[config.mk]
export PLATFORM = ihp-sg13g2
export DESIGN_NAME = peecc_ecc_loopback
export DESIGN_NICKNAME = d
export VERILOG_FILES = /design/src/rtl/peecc_pkg.sv /design/src/rtl/peecc_secded_dec.sv /design/src/rtl/peecc_ecc_loopback.sv
export SDC_FILE = /design/constraint.sdc
export NUM_CORES = 1
export LEC_CHECK = 0
export CAP_MARGIN = 5
export CORE_MARGIN = 22
export CORE_UTILIZATION = 61
export DETAILED_ROUTE_END_ITERATION = 8
export DONT_BUFFER_PORTS = 1
export GPL_TIMING_DRIVEN = 0
export PLACE_DENSITY = 0.89
export SLEW_MARGIN = 20
export SYNTH_ARGS = -nofsm -noshare
export SYNTH_HDL_FRONTEND = slang
export SYNTH_SLANG_ARGS = --single-unit
export TNS_END_PERCENT = 5
[constraint.sdc]
create_clock -name CLK -period 4.4 [get_ports CLK]
set_input_delay 0 -clock CLK [delete_from_list [all_inputs] [get_ports CLK]]
set_output_delay 0 -clock CLK [all_outputs]
set_load 0.01 [all_outputs]
[src/rtl/peecc_pkg.sv]
// rtl/peecc_pkg.sv - shared sizing helpers, LFSR taps, FSM states and pipeline latency for the PEECC loopback
package peecc_pkg;

  localparam logic [31:0] LFSR_TAPS = 32'h80200003;
  localparam int PIPE_LAT = 3;

  typedef enum logic [1:0] {IDLE, RUN, DRAIN, DONE} state_t;

  // Smallest p with 2^p >= data_w + p + 1.
  function automatic int calc_p(input int data_w);
    int p;
    p = 1;
    for (int i = 0; i < 8; i++)
      if ((1 << p) < data_w + p + 1) p = p + 1;
    return p;
  endfunction

  function automatic int code_w(input int data_w);
    return data_w + calc_p(data_w) + 1;
  endfunction

  function automatic bit is_data_pos(input int pos);
    return (pos > 2) && ((pos & (pos - 1)) != 0);
  endfunction

  // Payload bit index held at a non-power-of-two position: pos - 1 - ceil(log2(pos)).
  function automatic int data_idx(input int pos);
    return pos - 1 - $clog2(pos);
  endfunction

endpackage

[src/rtl/peecc_secded_dec.sv]
// rtl/peecc_secded_dec.sv - combinational SEC-DED syndrome, single-bit correction and error flags
module peecc_secded_dec import peecc_pkg::*; #(
  parameter int DATA_W = 16,
  localparam int P = calc_p(DATA_W),
  localparam int CODE_W = code_w(DATA_W)
) (
  input  logic [CODE_W-1:0] code,
  output logic [CODE_W-1:0] corrected,
  output logic              err_single,
  output logic              err_double
);

  logic [P-1:0] syn;
  logic         overall;

  always_comb begin
    syn = '0;
    for (int pos = 1; pos < CODE_W; pos++)
      if (code[pos]) syn = syn ^ P'(pos);
  end

  assign overall = ^code;

  always_comb begin
    corrected  = code;
    err_single = 1'b0;
    err_double = 1'b0;
    if (overall) begin
      if (syn == '0) begin
        corrected[0] = ~code[0];
        err_single   = 1'b1;
      end else if (int'(syn) < CODE_W) begin
        for (int pos = 1; pos < CODE_W; pos++)
          if (syn == P'(pos)) corrected[pos] = ~code[pos];
        err_single = 1'b1;
      end else begin
        // Syndrome points past the codeword: more than one bit is wrong.
        err_double = 1'b1;
      end
    end else if (syn != '0) begin
      err_double = 1'b1;
    end
  end

endmodule

[src/rtl/peecc_ecc_loopback.sv]
// rtl/peecc_ecc_loopback.sv - LFSR -> SEC-DED encode -> error channel -> decode -> compare loopback
// Optional PEECC_STATS_EN adds saturating corr_cnt/uncorr_cnt outputs.
module peecc_ecc_loopback import peecc_pkg::*; #(
  parameter int          DATA_W    = 16,
  parameter int          NUM_WORDS = 11,
  parameter logic [31:0] SEED      = 32'hACE10001,
  parameter int          CNT_W     = 16,
  localparam int         P         = calc_p(DATA_W),
  localparam int         CODE_W    = code_w(DATA_W)
) (
  input  logic                        CLK,
  input  logic                        RST,
  input  logic                        ValidIn,
  input  logic [CODE_W-1:0]           inj_mask,
  output logic [NUM_WORDS*CODE_W-1:0] registers,
  output logic                        IsEqual,
  output logic                        ValidOut,
  output logic                        err_single,
  output logic                        err_double,
  output logic [CNT_W-1:0]            mismatch_cnt,
`ifdef PEECC_STATS_EN
  output logic [CNT_W-1:0]            corr_cnt,
  output logic [CNT_W-1:0]            uncorr_cnt,
`endif
  output logic                        done
);

  state_t                      state, state_nx;
  logic [CNT_W-1:0]            word_cnt;
  logic [1:0]                  drain_cnt;
  logic                        issue;
  logic                        last_word;
  logic [31:0]                 lfsr;
  logic [DATA_W-1:0]           src_word;

  logic [CODE_W-1:0]           placed;
  logic [P-1:0]                enc_syn;
  logic [CODE_W-1:0]           enc_code;

  logic                        s1_valid, s2_valid, s3_valid;
  logic [CODE_W-1:0]           s1_code, s1_mask;
  logic [CODE_W-1:0]           s2_code, s2_clean;
  logic [CODE_W-1:0]           s3_code, s3_clean;
  logic                        s3_single, s3_double;

  logic [CODE_W-1:0]           dec_corrected;
  logic                        dec_single, dec_double;

  logic [NUM_WORDS*CODE_W-1:0] bank;
  logic                        is_equal;
  logic [CNT_W-1:0]            mism;

  assign src_word  = lfsr[DATA_W-1:0];
  assign last_word = (word_cnt == CNT_W'(NUM_WORDS - 1));

  always_ff @(posedge CLK) begin
    if (RST) state <= IDLE;
    else     state <= state_nx;
  end

  always_comb begin
    state_nx = state;
    issue    = 1'b0;
    done     = 1'b0;
    case (state)
      IDLE, RUN: begin
        if (ValidIn) begin
          issue    = 1'b1;
          state_nx = last_word ? DRAIN : RUN;
        end
      end
      DRAIN: if (drain_cnt == 2'(PIPE_LAT - 1)) state_nx = DONE;
      DONE:  done = 1'b1;
      default: state_nx = IDLE;
    endcase
  end

  always_ff @(posedge CLK) begin
    if (RST) begin
      word_cnt  <= '0;
      drain_cnt <= '0;
      lfsr      <= SEED;
    end else begin
      if (issue) begin
        word_cnt <= word_cnt + CNT_W'(1);
        lfsr     <= {1'b0, lfsr[31:1]} ^ (lfsr[0] ? LFSR_TAPS : 32'h0);
      end
      if (state == DRAIN) drain_cnt <= drain_cnt + 2'd1;
      else                drain_cnt <= '0;
    end
  end

  for (genvar g = 0; g < CODE_W; g++) begin : g_place
    if (is_data_pos(g)) begin : g_data
      assign placed[g] = src_word[data_idx(g)];
    end else begin : g_zero
      assign placed[g] = 1'b0;
    end
  end

  // Parity bits are the syndrome of the data-only word, so the full codeword's syndrome is zero.
  always_comb begin
    enc_syn = '0;
    for (int pos = 1; pos < CODE_W; pos++)
      if (placed[pos]) enc_syn = enc_syn ^ P'(pos);
  end

  always_comb begin
    enc_code = placed;
    for (int k = 0; k < P; k++) enc_code[1 << k] = enc_syn[k];
    enc_code[0] = (^placed) ^ (^enc_syn);
  end

  peecc_secded_dec #(.DATA_W(DATA_W)) u_dec (
    .code       (s2_code),
    .corrected  (dec_corrected),
    .err_single (dec_single),
    .err_double (dec_double)
  );

  // The mask travels with its word from issue; the clean codeword rides along as the compare reference.
  always_ff @(posedge CLK) begin
    if (RST) begin
      s1_valid  <= 1'b0;
      s2_valid  <= 1'b0;
      s3_valid  <= 1'b0;
      s1_code   <= '0;
      s1_mask   <= '0;
      s2_code   <= '0;
      s2_clean  <= '0;
      s3_code   <= '0;
      s3_clean  <= '0;
      s3_single <= 1'b0;
      s3_double <= 1'b0;
    end else begin
      s1_valid  <= issue;
      s1_code   <= enc_code;
      s1_mask   <= inj_mask;
      s2_valid  <= s1_valid;
      s2_code   <= s1_code ^ s1_mask;
      s2_clean  <= s1_code;
      s3_valid  <= s2_valid;
      s3_code   <= dec_corrected;
      s3_clean  <= s2_clean;
      s3_single <= dec_single;
      s3_double <= dec_double;
    end
  end

  if (NUM_WORDS > 1) begin : g_bank
    always_ff @(posedge CLK) begin
      if (RST)           bank <= '0;
      else if (s3_valid) bank <= {bank[(NUM_WORDS-1)*CODE_W-1:0], s3_code};
    end
  end else begin : g_bank_one
    always_ff @(posedge CLK) begin
      if (RST)           bank <= '0;
      else if (s3_valid) bank <= s3_code;
    end
  end

  always_ff @(posedge CLK) begin
    if (RST) begin
      is_equal <= 1'b1;
      mism     <= '0;
    end else if (s3_valid && (s3_code != s3_clean)) begin
      is_equal <= 1'b0;
      if (mism != '1) mism <= mism + CNT_W'(1);
    end
  end

`ifdef PEECC_STATS_EN
  logic [CNT_W-1:0] corr_q, uncorr_q;

  always_ff @(posedge CLK) begin
    if (RST) begin
      corr_q   <= '0;
      uncorr_q <= '0;
    end else if (s3_valid) begin
      if (s3_single && corr_q != '1)   corr_q   <= corr_q + CNT_W'(1);
      if (s3_double && uncorr_q != '1) uncorr_q <= uncorr_q + CNT_W'(1);
    end
  end

  assign corr_cnt   = corr_q;
  assign uncorr_cnt = uncorr_q;
`endif

  assign registers    = bank;
  assign IsEqual      = is_equal;
  assign mismatch_cnt = mism;
  assign ValidOut     = s3_valid;
  assign err_single   = s3_valid & s3_single;
  assign err_double   = s3_valid & s3_double;

endmodule
==> impl_metrics.toml, run 1 <==
[pwr]
p_leak_nw = 1170
ir_worst_vdd_mv = 13.9
total_power_w = 0.00959
power_density_nw_per_um2 = 226

[die]
ios = 288
die_x_um = 284
die-area_um2 = 80800
taps = 0
start_util_pct = 61.6
die_y_um = 284
rows = 63
core-area_um2 = 57200

[clock_tree]
path_clk_slew_ns = 0.03
cts_tree = "built"
clkLatencyLatePin_ns = 0.34
h-tree-depth = 3
clkSinkCount = 448
postCtsSetupBuffers = 0
ctsRootBufferMaster = "buf_8"
clk_path_buf_depth = 3
cts_buffers = 65

[synthesis]
ys_ff_latch = 448
avgSynthCellArea_um2 = 18.1
syn_inst = 1940
syn_area_um2 = 35200
ys_seq_area_share_pct = 62.3
ys_types = 29
synth-warning-count = 1

[timing]
hold_violations = 0
rsz0062_at_grt = "false"
setup_slack_ns = 2.48
slew_viol_final = 0
drv_fanout = 0
tightest_slew_ns = 0.372
setup_tns_ns = 0
min_period_ns = 1.92
finalCritPeriodShare_pct = 43.6
setup_viol = 0
skew_ns = 0.0145
clock.fmax_mhz = 521
slew_headroom_pct = 85.2

[grt]
grt_pass1_vias = 14600
grt_max_degree = 11
antenna_found_initial = 0
grt_pass1_wl_mm = 114
gr-total-overflow = 0
grt.total_usage_pct = 12.2

[layout]
ff_latch_area_um2 = 21900
stdcell_count = 2593
num_antenna_cells = 0
nets = 2620
drive_gt1_share_pct = 2.74
final_cell_mix = "528 x nand2_1, 448 x dfrbpq_1, 448 x tiehi"
stdcell_area_um2 = 42400
final_common_cell = "nand2_1"
n_fill_cell = 2319
syn2layout_area_growth_pct = 20.6
multi_input_area_um2 = 12100

[placement]
dpl.hpwl_mm = 61.1
dp.cells = 2503
placed_cell_area_um2 = 39300
gp_congestion = 0.610
io_buffer_count = 0
dpl_worst_slack_ns = 2.58

[critical_path]
rr_endpoint = "s3_code[11]"
cp-startpoint = "ValidOut"
worstPathArrival_ns = 1.92
required_ns = 4.40
crit_path_end = "err_double"
ff2ff_path_depth = 8
startpoint_type = "register"
critical_path.endpoint_type = "primary output"
criticalPathCategory = "register to primary output"
r2r-start = "s2_code[19]"
critPathMaxFanout = 8
r2r_slack_ns = 2.48

[route]
drc = 0
final_antenna_net_count = 0
vias = 15400
dr.pass1.iters = 5
wl_mm = 76.9
wl_per_cell_um = 29.7
via_per_inst = 5.93
drtIter0Drc = 1115

[flow_run]
drv_cap = 0

[worst_hold_path]
holdPathStages = 2
holdCritPathClass = "input pin to register"

[run_status]
status = "finished, final reports clean"
==> logic make-up after synthesis <==
logic type	count (synthesis)	share of synthesized area, %
other	1	0.0206
and+or+nand+nor	834	18.5
AOI/OAI and AO/OA	334	8.89
buffers and inverters	161	3.23
muxes	29	1.49
xor gates and xnor gates	133	5.48
DFF	448	62.3
==> repair_timing <==
item / in CTS / in global routing
endpoints found under the setup margin: 0 / 0
gates resized for setup: 0 / 0
endpoints found under the hold margin: 37 / 0
hold buffers: 24 / 0
==> cell usage after synthesis <==
master | number | share of area (%)
nor2_1 | 101 | 2.1
buf_8 | 1 | 0.067
inv_1 | 36 | 0.56
nand2_1 | 528 | 11
and3_1 | 1 | 0.036
nand3_1 | 32 | 0.82
a21oi_1 | 281 | 7.2
a21o_1 | 15 | 0.54
xor2_1 | 27 | 1.1
buf_2 | 2 | 0.052
buf_4 | 2 | 0.082
buf_1 | 120 | 2.5
nand3b_1 | 1 | 0.036
mux2_1 | 29 | 1.5
nor3_1 | 17 | 0.44
a22oi_1 | 23 | 0.71
dfrbpq_1 | 448 | 62
o21ai_1 | 14 | 0.36
tiehi | 1 | 0.021
nor4_1 | 7 | 0.22
nand4_1 | 20 | 0.62
and4_1 | 6 | 0.25
and2_1 | 14 | 0.36
nor4_2 | 1 | 0.062
nor2b_1 | 101 | 2.6
nand2b_1 | 4 | 0.10
or2_1 | 1 | 0.026
xnor2_1 | 106 | 4.4
a221oi_1 | 1 | 0.041
==> layer usage <==
layer | vias up | routed length (µm) | GRT usage (%) | share of wire [%]
Metal1 | 7579 | - | - | -
Metal2 | 7154 | 41700 | 32.8 | 54
Metal4 | 16 | 4030 | 0.415 | 5.2
Metal5 | - | 234 | 0.119 | 0.30
Metal3 | 636 | 30900 | 17.1 | 40
==> through the flow <==
stage | hold WS [ns] | utilization, %
6_report | 0.128 | 74.3
5_1_grt | 0.0861 | 74.3
3_3_place_gp | 0.0907 | 67.3
3_5_place_dp | 0.0925 | 68.7
4_1_cts | 0.0961 | 74.3
2_1_floorplan | 0.0901 | -
==> how the worst min path moves through the flow <==
stage                  from           to
3_5_place_dp    inj_mask[3]   s1_mask[3]
4_1_cts        inj_mask[19]  s1_mask[19]
5_1_grt        inj_mask[19]  s1_mask[19]
2_1_floorplan   inj_mask[0]   s1_mask[0]
3_3_place_gp    inj_mask[9]   s1_mask[9]
6_report       inj_mask[15]  s1_mask[15]
==> flip-flops by register name, summed over array words and instances (netlist names), 2 cells and up <==
name	flops
registers	242
lfsr	32
s1_code	22
s1_mask	22
s2_clean	22
s2_code	22
s3_clean	22
s3_code	22
mismatch_cnt	16
word_cnt	16
drain_cnt	2
state	2
==> layout make-up <==
cell class / instances / area share [%]
Multi-Input combinational cell: 1330 / 28.5
Inverter: 36 / 0.462
Clock buffer: 65 / 6.48
Sequential cell: 448 / 51.7
Buffer: 125 / 2.22
Timing Repair Buffer: 141 / 2.92
Tie cell: 448 / 7.66
==> worst max-delay path, cell delays in order, from the launching register on <==
cell and delay [ns]:
dfrbpq_1 0.26, buf_1 0.16, buf_1 0.26, buf_1 0.16, buf_1 0.19, buf_1 0.16, buf_1 0.21, and2_1 0.18
==> report_power, final <==
| part | internal, W | switching, W |
|---|---|---|
| clock network | 0.00199 | 0.00112 |
| logic | 0.000285 | 0.000441 |
| registers | 0.00569 | 0.0000635 |
Note: power is estimated with default switching activity, not from simulation.
==> inputs of run 2 (changes only) <==
Settings changed: ABC_AREA set to 1, CORE_UTILIZATION 61 to 55, PLACE_DENSITY 0.89 to 0.85.
Clock period 4.4 ns to 1.65 ns, I/O delays scaled along.
==> run 2 against run 1 <==
  * The flow now finishes with violations (setup timing)
  * Die area up 6.5%
  * Setup slack lost 2.5 ns
  * Cell count shrank 1.5%
  * Combinational power grew to 3.0 times the previous value
  * Via count increased by 0.31%
  * Utilization down 5.5 points
  * Global-route usage down 0.19 points
  * Power increased to 2.7 times the previous value
  * Largest power group unchanged
==> impl_metrics.toml, run 2 <==
[pwr]
power_density_nw_per_um2 = 624
pwr-share-comb_pct = 8.3
p_clk_share_pct = 31.5
p_leak_nw = 1490
ir_worst_vdd_mv = 16.0
pwr-share-seq_pct = 60.2
p_sw_share_pct = 18.0
switchingPower_w = 0.00472
internal-power_w = 0.0215

[synthesis]
syn_inst = 1855
synth_ff_type = "dfrbpq_1"
ys_ff_latch = 448
synth-warning-count = 1
synth_top_cell_by_area = "dfrbpq_1"
yosys.cell_count.top_type = "dfrbpq_1"
ys_types = 31
syn_area_um2 = 34200
synthTopCellsByCount = "448 x dfrbpq_1, 305 x a21oi_1, 267 x o21ai_1, 237 x inv_1, 110 x buf_1"
ys_seq_area_share_pct = 64.2
avgSynthCellArea_um2 = 18.4
synth_top_area_share_pct = 64.2
synth.area.top_cells = "dfrbpq_1 64%, a21oi_1 8.1%, o21ai_1 7.1%"

[timing]
slew_viol_final = 0
hold_violations = 0
min_period_ns = 1.72
drv_fanout = 0
rsz0062_at_grt = "true"
clock.fmax_mhz = 582
slew_headroom_pct = 86.1
finalCritPeriodShare_pct = 104
setup_slack_ns = -0.0686
tightest_slew_ns = 0.349
holdWs_ns = 0.0515
setup_tns_ns = -0.283
setup_viol = 11
skew_ns = 0.0150

[die]
ios = 288
die-area_um2 = 86100
die_x_um = 293
core-area_um2 = 61200
die_y_um = 293
rows = 65
start_util_pct = 55.9
taps = 0

[layout]
utilization_pct = 68.7
multi_input_area_um2 = 10100
ff_latch_area_um2 = 22000
drive_gt1_share_pct = 5.91
num_antenna_cells = 0
final_cell_mix = "448 x tiehi, 438 x dfrbpq_1, 303 x a21oi_1"
largest_register_ffs = 242
nets = 2581
syn2layout_area_growth_pct = 23.0
final_common_cell = "tiehi"
n_fill_cell = 2564

[run_status]
violations = "setup timing"
status = "complete, but fails checks"

[placement]
dpl_worst_slack_ns = -0.649
io_buffer_count = 0
gp_congestion = 0.598
dpl.hpwl_mm = 63.1

[route]
dr.pass1.iters = 6
via_per_inst = 6.04
drc = 0
drtIter0Drc = 1182
final_antenna_net_count = 0
wl_per_cell_um = 31.7
wl_mm = 81.0
vias = 15400

[critical_path]
crit_buf_inv = 1
path_cells = "xnor2_1 > xnor2_1 > xnor2_1 > xnor2_1 > buf_2 > nand2_1 > nor2_2 > nor2b_1 > nor2_1 > nor3_1"
cp_common_cell = "xnor2_1"
startpoint_type = "register"
critical_path.endpoint_type = "register"
worstPathArrival_ns = 1.90
critPathMaxFanout = 4
cp_top_family = "XOR/XNOR gates"
crit_slowest_cell = "dfrbpq_1"
criticalPathCategory = "register to register"
required_ns = 1.83
max_stage_delay_ns = 0.22

[grt]
use_metal2_pct = 30.6
grt_pass1_vias = 14800
grt_util_metal4_pct = 1.43
grt.total_usage_pct = 12.0
grt.busiest_layer = "Metal2"
gr-usage-metal3_pct = 17.4
grt_max_degree = 9
antenna_found_initial = 0
grt_pass1_wl_mm = 117
gr-total-overflow = 0

[worst_hold_path]
holdCritPathClass = "input pin to register"

[clock_tree]
clkSinkCount = 448
cts_buffers = 65
clkLatencyLatePin_ns = 0.34
path_clk_slew_ns = 0.03
cts_tree = "built"
ctsRootBufferMaster = "buf_8"
clk_path_buf_depth = 3
h-tree-depth = 3

[flow_run]
drv_cap = 0
run 2: area by class of cell:
| cell class | count | share of cell area, % |
|---|---|---|
| Multi-Input combinational cell | 1052 | 24.1 |
| Sequential cell | 448 | 52.2 |
| Clock buffer | 65 | 6.54 |
| Inverter | 239 | 3.14 |
| Tie cell | 448 | 7.73 |
| Timing Repair Buffer | 187 | 4.14 |
| Buffer | 115 | 2.12 |
run 2: worst paths after layout:
path	startpoint	endpoint	depth (start not counted)	slack, ns
min reg2reg	s2_valid	ValidOut	1	0.26
min	ValidIn	lfsr[5]	5	0.05
max	s2_code[7]	s3_code[0]	10	-0.07
max reg2reg	s2_code[7]	s3_code[0]	10	-0.07
run 2: cell families (layout without fill, tap and decap cells):
logic type / count (synthesis) / count (layout) / share of synthesized area, %
compound gates: 592 / 592 / 15.8
xor+xnor: 107 / 107 / 4.54
buf+inv: 354 / 606 / 6.43
flops: 448 / 448 / 64.2
other cells: 1 / 448 / 0.0212
simple gates: 353 / 353 / 9.00
run 2: layer usage:
metal,part of all wire (%),wire (µm)
Metal5,0.15,118
Metal3,42,33700
Metal2,50,40600
Metal4,8.1,6580
run 2: repair_timing:
item                                   4_1_cts  5_1_grt
resized for setup                           36       31
setup buffers                               42       23
setup endpoints to repair                  164       70
pin swaps                                   14       26
hold buffers                                25        0
endpoints found under the hold margin       34        0
run 2: worst register-to-register path, stage by stage (launching register included):
cell	delay [ns]
dfrbpq_1	0.22
xnor2_1	0.16
xnor2_1	0.14
xnor2_1	0.16
xnor2_1	0.16
buf_2	0.12
nand2_1	0.14
nor2_2	0.12
nor2b_1	0.16
nor2_1	0.06
nor3_1	0.13
run 2: metrics by stage:
stage          std cells  instance area, µm²  power [W]
2_1_floorplan       2302               37400     0.0172
3_3_place_gp        2302               37400     0.0177
3_5_place_dp        2414               38300     0.0178
4_1_cts             2539               41800     0.0261
5_1_grt             2554               42100     0.0269
6_report            2554               42100     0.0263
run 2: power by group through the flow:
stage | Sequential (W) | Combinational [W] | Clock [W]
3_3_place_gp | 0.0159 | 0.00177 | 0
4_1_cts | 0.0158 | 0.00200 | 0.00828
6_report | 0.0158 | 0.00218 | 0.00827
5_1_grt | 0.0159 | 0.00239 | 0.00863
3_5_place_dp | 0.0159 | 0.00191 | 0
2_1_floorplan | 0.0158 | 0.00145 | 0
==> inputs of run 3 (changes only) <==
Settings changed: ABC_AREA 1 to 0, CORE_UTILIZATION 55 to 50, PLACE_DENSITY 0.85 to 0.79.
==> run 3 against run 2 <==
  * The flow still finishes with violations (setup timing)
  * Power shrank 1.7%
  * Die area up 11%
  * Non-clock buffer count grew 2
  * Clock skew down 0.0048 ns
  * Flip-flop and latch count is the same
  * Via count decreased by 2.4%
  * Final area is 2.1% higher
  * Combinational power about the same
  * Register-to-register slack better by 0.04 ns
  * Wire length down 4.2%
  * Worst hold slack better by 0.062 ns
  * Utilization fell by 7.5 points
  * Largest cell class unchanged
==> impl_metrics.toml, run 3 (synthesized netlist as in run 1, its figures left out) <==
[timing]
min_period_ns = 1.68
holdWs_ns = 0.113
setup_viol = 7
tightest_slew_ns = 0.362
slew_viol_final = 0
hold_violations = 0
finalCritPeriodShare_pct = 102
slew_headroom_pct = 85.6
clock.fmax_mhz = 595
setup_slack_ns = -0.0294
skew_ns = 0.0103
rsz0062_at_grt = "true"
drv_fanout = 0

[route]
wl_metal3_mm = 33.2
vias = 15100
wl_per_cell_um = 29.5
final_antenna_net_count = 0
dr.pass1.iters = 4
metal4WireLength_mm = 3.51
wl_metal2_mm = 40.8
drc = 0
via_per_inst = 5.73
wl_mm = 77.6
drtIter0Drc = 851

[pwr]
pwr-share-seq_pct = 59.5
power_density_nw_per_um2 = 601
p_sw_share_pct = 17.1
p_clk_share_pct = 32.1
internal-power_w = 0.0214
total_power_w = 0.0258
p_leak_nw = 1930
ir_worst_vdd_mv = 12.6
pwr-share-comb_pct = 8.4
switchingPower_w = 0.00441

[run_status]
status = "complete, but fails checks"
violations = "setup timing"

[critical_path]
path_cells = "xnor2_1 > xnor2_1 > xnor2_1 > buf_2 > buf_4 > nand4_1 > buf_2 > buf_2 > a22oi_1 > mux2_1"
worstPathArrival_ns = 1.91
required_ns = 1.88
startpoint_type = "register"
critPathMaxFanout = 8
crit_slowest_cell = "dfrbpq_1"
max_stage_delay_ns = 0.24
criticalPathCategory = "register to register"
critical_path.endpoint_type = "register"

[layout]
final_cell_mix = "528 x nand2_1, 448 x tiehi, 435 x dfrbpq_1"
drive_gt1_share_pct = 5.13
syn2layout_area_growth_pct = 22.0
n_fill_cell = 3451
largest_register_ffs = 242
nets = 2658
final_common_cell = "nand2_1"
num_antenna_cells = 0
utilization_pct = 61.3
stdcell_area_um2 = 42900

[die]
die_x_um = 309
ios = 288
die-area_um2 = 95700
core-area_um2 = 70100
start_util_pct = 50.2
taps = 0
die_y_um = 309
rows = 70

[clock_tree]
clkSinkCount = 448
ctsRootBufferMaster = "buf_8"
clk_path_buf_depth = 3
cts_buffers = 65
clkLatencyLatePin_ns = 0.35
cts_tree = "built"
h-tree-depth = 3
path_clk_slew_ns = 0.03

[worst_hold_path]
holdCritPathClass = "input pin to register"

[grt]
grt_max_degree = 11
grt_pass1_wl_mm = 113
antenna_found_initial = 0
grt_pass1_vias = 14600
grt.total_usage_pct = 10.3
gr-total-overflow = 0

[placement]
dpl.hpwl_mm = 62.5
gp_congestion = 0.556
placed_cell_area_um2 = 39300
io_buffer_count = 0
dpl_worst_slack_ns = -0.243

[flow_run]
drv_cap = 0
==> run 3: cell types whose count changed in the layout (fill, tap and decap cells not counted), sizes merged, moves of 9 or more <==
cell / delta
xnor2: +21
nand2: +460
nand4: +10
inv: -203
nand3: +9
nor3: -25
mux2: +29
o21ai: -253
a21oi: -25
a21o: +13
nor2b: +44
nand2b: -21
and3: -12
==> run 3: critical path, delay by kind of cell, from the launching register on <==
| family | cells | cell delay, ns |
|---|---|---|
| compound gates | 1 | 0.12 |
| simple gates | 1 | 0.12 |
| buf+inv | 4 | 0.45 |
| mux | 1 | 0.20 |
| flops | 1 | 0.24 |
| xor+xnor | 3 | 0.44 |
==> run 3: path summary, 6_finish.rpt <==
path | from | endpoint | slack, ns | cells after the start
worst min register to register | s2_clean[11] | s3_clean[11] | 0.25 | 1
worst max register to register | s2_code[18] | s3_code[5] | -0.03 | 10
worst max-delay path | s2_code[18] | s3_code[5] | -0.03 | 10
worst min-delay path | inj_mask[7] | s1_mask[7] | 0.11 | 2
==> run 3: final cells by class <==
| cell class | count | area [µm²] | area share [%] |
|---|---|---|---|
| Timing Repair Buffer | 179 | 1640 | 3.82 |
| Buffer | 125 | 960 | 2.24 |
| Inverter | 36 | 196 | 0.456 |
| Tie cell | 448 | 3250 | 7.57 |
| Multi-Input combinational cell | 1330 | 12200 | 28.3 |
| Clock buffer | 65 | 2750 | 6.41 |
| Sequential cell | 448 | 22000 | 51.2 |
==> run 3: per-layer routing <==
metal | share of wire (%) | track usage, %
Metal2 | 53 | 26.1
Metal3 | 43 | 16.0
Metal4 | 4.5 | 0.379
Metal5 | 0.16 | 0
==> run 3: what timing repair did <==
action | 4_1_cts | 5_1_grt
setup endpoints to repair | 175 | 108
hold buffers | 24 | 0
resized for setup | 24 | 42
setup buffers | 19 | 19
pin swaps | 18 | 24
hold endpoints to repair | 40 | 0
==> run 3: power by group through the flow <==
| stage | Clock, W | Sequential [W] | Combinational, W |
|---|---|---|---|
| final | 0.00828 | 0.0154 | 0.00217 |
| after global routing | 0.00872 | 0.0154 | 0.00235 |
| after CTS | 0.00835 | 0.0154 | 0.00195 |
| after detailed placement | 0 | 0.0155 | 0.00180 |
| after global placement | 0 | 0.0155 | 0.00166 |
| after floorplan | 0 | 0.0154 | 0.00139 |
==> run 3: stage by stage <==
| stage | TNS [ns] | instances |
|---|---|---|
| final | -0.120 | 2631 |
| after global routing | -1.21 | 2631 |
| after CTS | 0 | 2611 |
| after detailed placement | -15.25 | 2503 |
| after global placement | -0.0161 | 2387 |
| after floorplan | 0 | 2387 |
